File: src/rtl/branch_phase_ctrl.sv
// branch_phase_ctrl
// Instruction phase sequencer and branch resolver for the multi-cycle core.
// A free-running 3-bit phase counter walks every datapath block through one
// instruction. ALU condition flags are latched in FLAG_PHASE. The conditional
// jump is resolved in BR_PHASE against those registered flags. The jump request
// and target are then held for the whole of LAST_PHASE so the program counter
// can sample them. A halt decoded in BR_PHASE is deferred to the end of the
// instruction, so a jump in the same instruction is still taken.
// All outputs are registered, so there is no combinational input-to-output path.

module branch_phase_ctrl #(
    parameter logic [2:0] LAST_PHASE = 3'd5,
    parameter logic [2:0] FLAG_PHASE = 3'd3,
    parameter logic [2:0] BR_PHASE   = 3'd4
) (
    input  logic        clock,
    input  logic        rst,
    input  logic        run,
    input  logic        stall,
    input  logic        halt_req,
    input  logic [2:0]  br_type,
    input  logic [7:0]  disp,
    input  logic [15:0] pc_in,
    input  logic        flag_we,
    input  logic        alu_s,
    input  logic        alu_z,
    input  logic        alu_c,
    input  logic        alu_v,
    output logic [2:0]  phase,
    output logic        j_flag,
    output logic [15:0] j_addr,
    output logic [3:0]  flags,
    output logic        running,
    output logic        halted
);

    // ------------------------------------------------------------------
    // Controller states
    // ------------------------------------------------------------------
    typedef enum logic [1:0] {
        ST_IDLE = 2'd0,
        ST_RUN  = 2'd1,
        ST_HALT = 2'd2
    } state_t;

    // Branch condition encodings carried by br_type
    localparam logic [2:0] BR_NEVER  = 3'b000;
    localparam logic [2:0] BR_ALWAYS = 3'b001;
    localparam logic [2:0] BR_EQ     = 3'b010;
    localparam logic [2:0] BR_LT     = 3'b011;
    localparam logic [2:0] BR_LE     = 3'b100;
    localparam logic [2:0] BR_NE     = 3'b101;
    localparam logic [2:0] BR_CS     = 3'b110;
    localparam logic [2:0] BR_RSVD   = 3'b111;

    // Bit positions inside the packed {S,Z,C,V} flag word
    localparam int FLAG_S = 3;
    localparam int FLAG_Z = 2;
    localparam int FLAG_C = 1;
    localparam int FLAG_V = 0;

    // ------------------------------------------------------------------
    // State registers and their next-state values
    // ------------------------------------------------------------------
    state_t      state_q,        state_d;
    logic [2:0]  phase_q,        phase_d;
    logic        j_flag_q,       j_flag_d;
    logic [15:0] j_addr_q,       j_addr_d;
    logic [3:0]  flags_q,        flags_d;
    logic        halt_pending_q, halt_pending_d;

    // ------------------------------------------------------------------
    // Helper decode
    // ------------------------------------------------------------------
    logic        in_run;
    logic        at_flag_phase;
    logic        at_br_phase;
    logic        at_last_phase;
    logic [2:0]  phase_inc;
    logic [15:0] disp_sext;
    logic [15:0] target_addr;
    logic        cond_taken;
    logic        s_xor_v;

    assign in_run        = (state_q == ST_RUN);
    assign at_flag_phase = (phase_q == FLAG_PHASE);
    assign at_br_phase   = (phase_q == BR_PHASE);
    assign at_last_phase = (phase_q == LAST_PHASE);

    // Phase wraps back to 0 after the final phase of an instruction.
    assign phase_inc = at_last_phase ? 3'd0 : (phase_q + 3'd1);

    // Jump target: PC plus the sign-extended byte displacement. The sum is
    // 16 bits wide on purpose; wrap-around past 16'hFFFF is legal and the
    // carry-out is simply dropped.
    assign disp_sext   = {{8{disp[7]}}, disp};
    assign target_addr = pc_in + disp_sext;

    // Signed less-than uses the registered flags, never the live ALU outputs.
    assign s_xor_v = flags_q[FLAG_S] ^ flags_q[FLAG_V];

    // Condition evaluation for the selected branch type.
    always_comb begin
        cond_taken = 1'b0;
        case (br_type)
            BR_NEVER:  cond_taken = 1'b0;
            BR_ALWAYS: cond_taken = 1'b1;
            BR_EQ:     cond_taken = flags_q[FLAG_Z];
            BR_LT:     cond_taken = s_xor_v;
            BR_LE:     cond_taken = flags_q[FLAG_Z] | s_xor_v;
            BR_NE:     cond_taken = ~flags_q[FLAG_Z];
            BR_CS:     cond_taken = flags_q[FLAG_C];
            BR_RSVD:   cond_taken = 1'b0;
            default:   cond_taken = 1'b0;
        endcase
    end

    // ------------------------------------------------------------------
    // Next-state logic: every register holds by default, and a stalled
    // cycle leaves all of them untouched. This includes the state
    // transition, so a run pulse that arrives during a stall is dropped.
    // ------------------------------------------------------------------
    always_comb begin
        state_d        = state_q;
        phase_d        = phase_q;
        j_flag_d       = j_flag_q;
        j_addr_d       = j_addr_q;
        flags_d        = flags_q;
        halt_pending_d = halt_pending_q;

        if (!stall) begin
            case (state_q)
                ST_IDLE, ST_HALT: begin
                    // Parked: the phase sits at 0 and no jump is requested.
                    // run starts a fresh instruction at phase 0.
                    phase_d  = 3'd0;
                    j_flag_d = 1'b0;
                    if (run) begin
                        state_d = ST_RUN;
                    end
                end

                ST_RUN: begin
                    phase_d = phase_inc;

                    // Capture the flags only when the instruction writes
                    // them. Otherwise they persist across instructions.
                    if (at_flag_phase && flag_we) begin
                        flags_d = {alu_s, alu_z, alu_c, alu_v};
                    end

                    // Resolve the branch and note any halt. The halt waits
                    // until the end of the instruction so a jump in the same
                    // instruction still reaches the PC.
                    if (at_br_phase) begin
                        j_addr_d       = target_addr;
                        j_flag_d       = cond_taken;
                        halt_pending_d = halt_req;
                    end

                    // Leaving the final phase: drop the jump request. The
                    // target address keeps its last value.
                    if (at_last_phase) begin
                        j_flag_d = 1'b0;
                        if (halt_pending_q) begin
                            state_d        = ST_HALT;
                            phase_d        = 3'd0;
                            halt_pending_d = 1'b0;
                        end
                    end
                end

                default: begin
                    // Unreachable encoding: recover to a clean idle state.
                    state_d        = ST_IDLE;
                    phase_d        = 3'd0;
                    j_flag_d       = 1'b0;
                    halt_pending_d = 1'b0;
                end
            endcase
        end
    end

    // ------------------------------------------------------------------
    // State register with asynchronous reset. Reset clears every output
    // at once, even in the middle of an instruction.
    // ------------------------------------------------------------------
    always_ff @(posedge clock or posedge rst) begin
        if (rst) begin
            state_q        <= ST_IDLE;
            phase_q        <= 3'd0;
            j_flag_q       <= 1'b0;
            j_addr_q       <= 16'd0;
            flags_q        <= 4'd0;
            halt_pending_q <= 1'b0;
        end else begin
            state_q        <= state_d;
            phase_q        <= phase_d;
            j_flag_q       <= j_flag_d;
            j_addr_q       <= j_addr_d;
            flags_q        <= flags_d;
            halt_pending_q <= halt_pending_d;
        end
    end

    // ------------------------------------------------------------------
    // Outputs come straight from registers or from decoding the state
    // register.
    // ------------------------------------------------------------------
    assign phase   = phase_q;
    assign j_flag  = j_flag_q;
    assign j_addr  = j_addr_q;
    assign flags   = flags_q;
    assign running = (state_q == ST_RUN);
    assign halted  = (state_q == ST_HALT);

endmodule

File: config.mk
export PLATFORM = asap7
export DESIGN_NAME = branch_phase_ctrl
export DESIGN_NICKNAME = d
export VERILOG_FILES = /design/src/rtl/branch_phase_ctrl.sv
export SDC_FILE = /design/constraint.sdc
export NUM_CORES = 1
export LEC_CHECK = 0
export BUFFER_PORTS_ARGS = -buffer_cell BUFx2_ASAP7_75t_R
export CELL_PAD_IN_SITES_DETAIL_PLACEMENT = 0
export CELL_PAD_IN_SITES_GLOBAL_PLACEMENT = 2
export CORE_MARGIN = 2
export CORE_UTILIZATION = 35
export CORNER = BC
export CTS_CLUSTER_SIZE = 40
export DETAILED_ROUTE_END_ITERATION = 7
export PLACE_DENSITY = 0.88
export SLEW_MARGIN = 15
export SYNTH_ARGS = -nofsm -noshare
export SYNTH_HDL_FRONTEND = slang
export SYNTH_SLANG_ARGS = --single-unit
File: constraint.sdc
# times in ps, capacitances in fF
create_clock -name clock -period 280 [get_ports clock]
set_input_delay 56 -clock clock [delete_from_list [all_inputs] [get_ports clock]]
set_output_delay 56 -clock clock [all_outputs]
set_load 5 [all_outputs]
Word level (Yosys, flattened, before mapping)

Cells that the tools add are included.

$add $sub $neg: 2
Multipliers: 0
Divide/modulo/power cells: 0
Order comparisons: 0
Equal/unequal tests: 16
Shifts and indexed selects: 0
Multiplexer cells: 16
Bitwise gates (word level): 5
Reductions and logical operators: 10

Operators by type and width:

| kind                  | count |
|---|---|
| $eq A3 B3 Y1 const B  | 6 |
| $add A16 B16 Y16      | 1 |
| $mux W3               | 4 |
| $eq A3 B2 Y1 const B  | 3 |
| $pmux W1 S7           | 1 |
| $mux W1               | 6 |
| $mux W2               | 3 |
| $reduce_and A3 Y1     | 2 |
| $ne A2 B1 Y1 const B  | 2 |
| $pmux W2 S2           | 1 |
| $reduce_and A2 Y1     | 2 |
| $reduce_and A4 Y1     | 1 |
| $reduce_or A2 Y1      | 2 |
| $add A3 B1 Y3 const B | 1 |
| $eq A3 B1 Y1 const B  | 1 |
| $logic_not A3 Y1      | 1 |
| $ne A3 B1 Y1 const B  | 1 |
| $not A1 Y1            | 3 |
| $eq A2 B1 Y1 const B  | 1 |
| $eq A2 B2 Y1 const B  | 1 |
| $logic_not A2 Y1      | 1 |
| $ne A2 B2 Y1 const B  | 1 |
| $pmux W1 S2           | 1 |
| $logic_and A1 B1 Y1   | 1 |
| 2 further kinds       | 2 |

Register bits after elaboration: 27
Bits in latches: 0
Memory bits (writable): 0
ROM bits: 0
Input bits: 37
Output and inout bits: 26
Memories kept: 0

Depth between registers and ports, before layout

Gate-level depths: netlist (run 1).

Depth after elaboration: 6
Mapped depth: 9

Least setup slack after synthesis (run 1)

OpenSTA, ideal clock, no wires.

Path kind: input port to flip-flop
From: input port disp[0]
To: register j_addr_q[10], in the netlist j_addr[10]
Setup time: 5.9 ps
Arrival: 229.2 ps
Slack: 44.9 ps
Stages: 9
Path buffers: 0
Cells stage by stage: AND2x2 FAx1 INVx1 AO21x1 AO221x1 AND2x2 AO32x1 OR4x1 OA211x2

Word-level cells in the longest chain between the ends: 1

Ends and longest elaborated chain:

| item                 | RTL line | source |
|---|---|---|
| from (decl)          | 22       | `input logic [7:0] disp,` |
| $add A16 B16 Y16     | 97       | `assign target_addr = pc_in + disp_sext;` |
| to (signal assigned) | 200      | `j_addr_q <= j_addr_d;` |
| to (decl)            | 68       | `logic [15:0] j_addr_q, j_addr_d;` |

No other way between the ends.
A chain may end at the register's enable or synchronous reset.

Worst setup path in the final report (run 1)

From: register state_q[0]
To: output port running

Word-level cells in the longest chain between the ends: 1

Ends and longest elaborated chain:

| item                   | RTL line | source |
|---|---|---|
| from (decl)            | 65       | `state_t state_q, state_d;` |
| from (signal assigned) | 197      | `state_q <= state_d;` |
| $eq A2 B1 Y1           | 214      | `assign running = (state_q == ST_RUN);` |
| to (decl)              | 33       | `output logic running,` |

No other way between the ends.

==> flow_metrics.py, run 1 <==
metrics = {
    "synthesis": {
        "yosysMostFrequentCell": "INVx1",
        "synthAdderAreaFrac": 0.0220,
        "ys_types": 36,
        "synth_compound_area_frac": 0.265,
        "syn_inst": 258,
        "netlist_top_cells_area": "DFFASRHQNx1 (31%), OA21x2 (7.7%), AO21x1 (7.4%), INVx1 (5.1%), XNOR2x2 (4.8%)",
        "synth_ff_type": "DFFASRHQNx1",
        "synth_comb_area_leader": "compound AO/OA/AOI/OAI gates",
        "synthSimpleGateAreaFrac": 0.187,
        "netlist_area_um2": 33.1,
        "synth_warnings": 1,
        "synth-xor-area-share": 0.129,
        "yosys.area.top_type_share": 0.309,
        "avgSynthCellArea_um2": 0.128,
        "synthArstFlopShare": 1.00,
        "yosysSeqAreaShare": 0.309,
        "yosys-top-cells-count": "INVx1 (39), AO21x1 (28), DFFASRHQNx1 (27), OA21x2 (25), AND2x2 (15)",
        "synth_top_cell_by_area": "DFFASRHQNx1",
        "ys_ff_latch": 27,
    },
    "power_and_ir_drop": {
        "power-per-cell-area_mw_per_mm2": 13500,
        "cellLeakagePower_uw": 0.0231,
        "peakVddDrop_mv": 3.50,
    },
    "route": {
        "drc": 0,
        "drtAntennaViolNets": 0,
        "wire_per_inst_um": 1.71,
        "routed_wl_um": 702,
        "firstDrtPassIters": 4,
        "vias": 2488,
        "viasPerCell": 6.07,
        "drtIter0Drc": 70,
    },
    "timing": {
        "tightest_slew_ps": 167,
        "setup_ws_ps": 56.4,
        "setup_viol": 0,
        "period_needed_ps": 224,
        "slew-limit-headroom": 0.477,
        "post-route-period-util": 0.799,
        "hold_viol": 0,
        "final_max_slew_viol_count": 0,
        "rsz0062_at_grt": "false",
        "fmax_mhz": 4470,
        "fin_setup_tns_ps": 0,
        "skew_ps": 4.90,
    },
    "grt": {
        "grt_max_degree": 28,
        "grt_pass1_vias": 2369,
        "grt_usage": 0.0444,
        "grt_first_pass_wirelength_mm": 1.14,
        "grt_overflow": 0,
    },
    "place": {
        "post-place-ws_ps": 21.7,
        "port_buffers": 62,
        "globalplace.congestion": 0.506,
        "hpwl_um": 580,
    },
    "critical_path": {
        "worstSetupEndpointType": "output pin",
        "critPathLaunchType": "flop",
        "arrival_ps": 168,
        "worst_r2r_path_depth": 6,
        "worstPathRequired_ps": 224,
        "r2r_end": "j_addr[10]",
        "rrSetupSlack_ps": 63,
        "reg2reg_from": "phase[2]",
        "path_class": "flop to output pin",
        "cp_max_fo": 9,
    },
    "worst_hold_path": {
        "hold_path.class": "input port to flop",
        "holdPathEnd": "flags[1]",
        "min_from": "alu_c",
        "hold_depth": 2,
    },
    "floorplan": {
        "io_pins": 63,
        "dieWidth_um": 13.7,
        "rows": 35,
        "fp.dieH_um": 13.7,
        "fp.dieArea_um2": 188,
        "start_util": 0.363,
        "core-area_um2": 91.3,
    },
    "finish": {
        "antenna_cells": 0,
        "nFillCells": 515,
        "layout-drive-gt1-share": 0.450,
        "syn2layout_area_growth_pct": 21.9,
        "fin_nets": 379,
    },
    "clock_network": {
        "cts-htree-levels": 1,
        "clkLatencyLatePin_ps": 39,
        "holdBufCountCts": 0,
        "cts_max_path_buffers": 2,
        "clk_pin_slew_ps": 35,
        "cts_resized": 0,
        "clock-sinks": 27,
        "cts_tree": "built",
        "cts_buffers": 3,
        "root_buffer": "BUFx2",
        "cts_setup_buffers": 0,
    },
    "run_status": {
        "status": "finished clean",
    },
    "run": {
        "drv_cap": 0,
    },
}
metal layers:
| metal | vias up | wire [µm] | GRT usage |
|---|---|---|---|
| M1 | 1008 | - | - |
| M4 | 35 | 53 | 0.0124 |
| M7 | - | 0 | 0 |
| M3 | 120 | 318 | 0.0836 |
| M5 | 0 | 39 | 0.0198 |
| M2 | 1325 | 292 | 0.101 |
| M6 | 0 | 0 | 0 |
state kept, by name, indices dropped and copies added (netlist names):
register,count
phase,3
halt_pending_q,1
flags,4
state_q,2
j_flag,1
j_addr,16
layout make-up:
class | count | area (µm²) | area share
tap | 70 | 2.04 | 0.0506
inverter | 40 | 1.76 | 0.0437
multi-input combinational | 178 | 20.0 | 0.495
timing repair buffer | 64 | 4.69 | 0.116
sequential | 27 | 10.2 | 0.254
clock buffer | 4 | 0.452 | 0.0112
tie | 27 | 1.18 | 0.0293
per-stage QoR:
stage	cell area, µm²	utilization	std cells	power [µW]	hold WS [ps]
final	40.4	0.442	410	546	29.4
after global routing	40.4	0.442	410	570	26.1
after CTS	40.4	0.442	410	552	28.5
after detailed placement	39.9	0.437	406	470	42.2
after global placement	39.9	0.437	406	469	42.1
after floorplan	34.3	-	284	405	40.3
layout by cell type, fill, tap and decap left out, types with 3 or more instances in the layout:
master / n
OR4x1: 4
NAND2x1: 4
AO22x1: 5
OAI21x1: 5
AND4x1: 8
AND5x1: 3
INVx1: 39
OR2x2: 10
XOR2x2: 9
OA211x2: 4
AO21x1: 28
OA22x2: 4
AO221x1: 3
AND2x2: 15
NOR2x1: 8
DFFASRHQNx1: 27
MAJx2: 4
XNOR2x1: 6
TIEHIx1: 27
OA21x2: 25
XNOR2x2: 10
AND3x1: 9
BUFx2: 65
how the worst max path moves through the flow:
stage / endpoint / startpoint / slack [ps]
floorplan: j_addr[10] / disp[0] / 45
global placement: j_addr[10] / disp[0] / 24
detailed placement: j_addr[10] / disp[0] / 22
CTS: running / state_q[0] / 55
global route: running / state_q[0] / 50
finish: running / state_q[0] / 56
kinds of logic after synthesis:
| group | Yosys count |
|---|---|
| AOI/OAI and AO/OA | 81 |
| xor gates and xnor gates | 26 |
| adders and majority gates | 5 |
| buffers and inverters | 52 |
| DFF | 27 |
| other | 1 |
| and+or+nand+nor | 66 |
power breakdown:
part / total (µW) / internal, µW / switching (µW)
clock network: 83.5 / 39.1 / 44.4
logic: 291 / 139 / 152
registers: 172 / 149 / 23.1
total: 546 / 327 / 219
critical path: stages (launching register included):
cell,delay (ps)
DFFASRHQNx1,58
INVx1,19
AND2x2,26
BUFx2,24
Power figures use the tool's default switching activity.
==> run 2: changes to the inputs <==
==> constraint.sdc (replaced) <==
# times in ps, capacitances in fF
create_clock -name clock -period 235 [get_ports clock]
set_input_delay 47 -clock clock [delete_from_list [all_inputs] [get_ports clock]]
set_output_delay 47 -clock clock [all_outputs]
set_load 5 [all_outputs]
==> run 2 against run 1 <==
  * Register-to-register slack got worse by 39 ps
  * Largest cell class unchanged
  * Die area is the same
  * Clock power grew 18%
==> flow_metrics.py, run 2 (synthesis results as in run 1) <==
metrics = {
    "finish": {
        "fin_nets": 387,
        "design_area_um2": 41.1,
        "antenna_cells": 0,
        "final_cell_mix": "BUFx2 (65), INVx1 (39), AO21x1 (28)",
        "final_common_cell": "BUFx2",
        "layout-drive-gt1-share": 0.463,
        "largest_reg_flops": 16,
        "syn2layout_area_growth_pct": 24.2,
    },
    "route": {
        "wire_per_inst_um": 1.69,
        "firstDrtPassIters": 4,
        "drtAntennaViolNets": 0,
        "routed_wl_um": 706,
        "vias": 2514,
        "viasPerCell": 6.01,
        "drc": 0,
        "drtIter0Drc": 56,
    },
    "critical_path": {
        "cp_max_fo": 9,
        "worstSetupEndpointType": "output pin",
        "critPathLaunchType": "flop",
        "path_class": "flop to output pin",
        "worst_r2r_path_depth": 7,
        "slowest_stage": "DFFASRHQNx1",
        "path_cells": "INVx1 -> AND2x2 -> BUFx2",
        "arrival_ps": 168,
        "worstPathRequired_ps": 188,
        "slowest_delay_ps": 58,
    },
    "clock_network": {
        "cts_max_path_buffers": 2,
        "holdBufCountCts": 0,
        "clk_pin_slew_ps": 33,
        "cts_setup_buffers": 0,
        "clkLatencyLatePin_ps": 38,
        "cts_resized": 0,
        "cts-htree-levels": 1,
        "root_buffer": "BUFx2",
        "cts_tree": "built",
        "cts_buffers": 3,
        "clock-sinks": 27,
    },
    "grt": {
        "grt_overflow": 0,
        "grt_first_pass_wirelength_mm": 1.14,
        "grt_max_degree": 28,
        "grt_usage": 0.0444,
        "grt_pass1_vias": 2324,
    },
    "worst_hold_path": {
        "hold_path.class": "input port to flop",
        "hold_depth": 2,
    },
    "timing": {
        "post-route-period-util": 0.916,
        "slew-limit-headroom": 0.790,
        "fin_hold_ws_ps": 20.8,
        "hold_viol": 0,
        "setup_viol": 0,
        "rsz0062_at_grt": "false",
        "skew_ps": 3.69,
        "fmax_mhz": 4640,
        "final_max_slew_viol_count": 0,
        "tightest_slew_ps": 67.3,
        "setup_ws_ps": 19.7,
        "period_needed_ps": 215,
    },
    "floorplan": {
        "fp.dieH_um": 13.7,
        "dieWidth_um": 13.7,
        "core-area_um2": 91.3,
        "io_pins": 63,
        "rows": 35,
        "start_util": 0.363,
        "fp.dieArea_um2": 188,
    },
    "power_and_ir_drop": {
        "p_total_uw": 659,
        "peakVddDrop_mv": 5.41,
        "power-per-cell-area_mw_per_mm2": 16000,
        "cellLeakagePower_uw": 0.0238,
    },
    "place": {
        "post-place-ws_ps": -10.6,
        "globalplace.congestion": 0.504,
        "port_buffers": 62,
        "hpwl_um": 594,
        "placed_area_um2": 40.7,
    },
    "run_status": {
        "status": "finished clean",
    },
    "run": {
        "drv_cap": 0,
    },
}
run 2: cell types whose count changed in the layout (fill, tap and decap cells not counted):
cell    delta
BUFx3      +7
BUFx6f     +1
run 2: area by class of cell:
| type | instances | area, µm² |
|---|---|---|
| clock buffers | 4 | 0.452 |
| fillers | 529 | 50.2 |
| inverters | 40 | 1.76 |
| multi-input cells | 178 | 20.0 |
| flip-flops and latches | 27 | 10.2 |
| well taps | 70 | 2.04 |
| tie cells | 27 | 1.18 |
| repair buffers | 72 | 5.45 |
run 2: critical path, delay by kind of cell, from the launching register on:
family | cells | cell delay [ps]
flops | 1 | 58
simple gates | 1 | 26
buf+inv | 2 | 43
run 2: routing by layer:
layer	vias to the layer above	wire (µm)	global-route usage
M7	-	0	0
M6	0	0	0
M5	2	38	0.0183
M4	33	55	0.0130
M3	132	324	0.0850
M2	1322	287	0.100
M1	1025	-	-
run 2: final timing paths:
kind / startpoint / endpoint / slack, ps
max: state_q[0] / running / 20
min: alu_c / flags[1] / 21
max reg2reg: phase[2] / j_addr[12] / 24
min reg2reg: halt_pending_q / halt_pending_q / 43
max in group asynchronous: rst / j_flag / 190
min in group asynchronous: rst / flags[3] / 23
run 2: per-stage QoR:
| stage | instances | util | setup TNS, ps |
|---|---|---|---|
| finish | 418 | 0.450 | 0 |
| global route | 418 | 0.450 | 0 |
| CTS | 418 | 0.450 | 0 |
| detailed placement | 414 | 0.445 | -10.6 |
| global placement | 414 | 0.445 | -8.02 |
| floorplan | 284 | - | 0 |
run 2: power breakdown:
group | switching, µW | leakage, µW | internal (µW)
Clock | 52.3 | 0.000359 | 46.6
Sequential | 24.0 | 0.00286 | 177
Combinational | 186 | 0.0206 | 172
Total | 262 | 0.0238 | 396
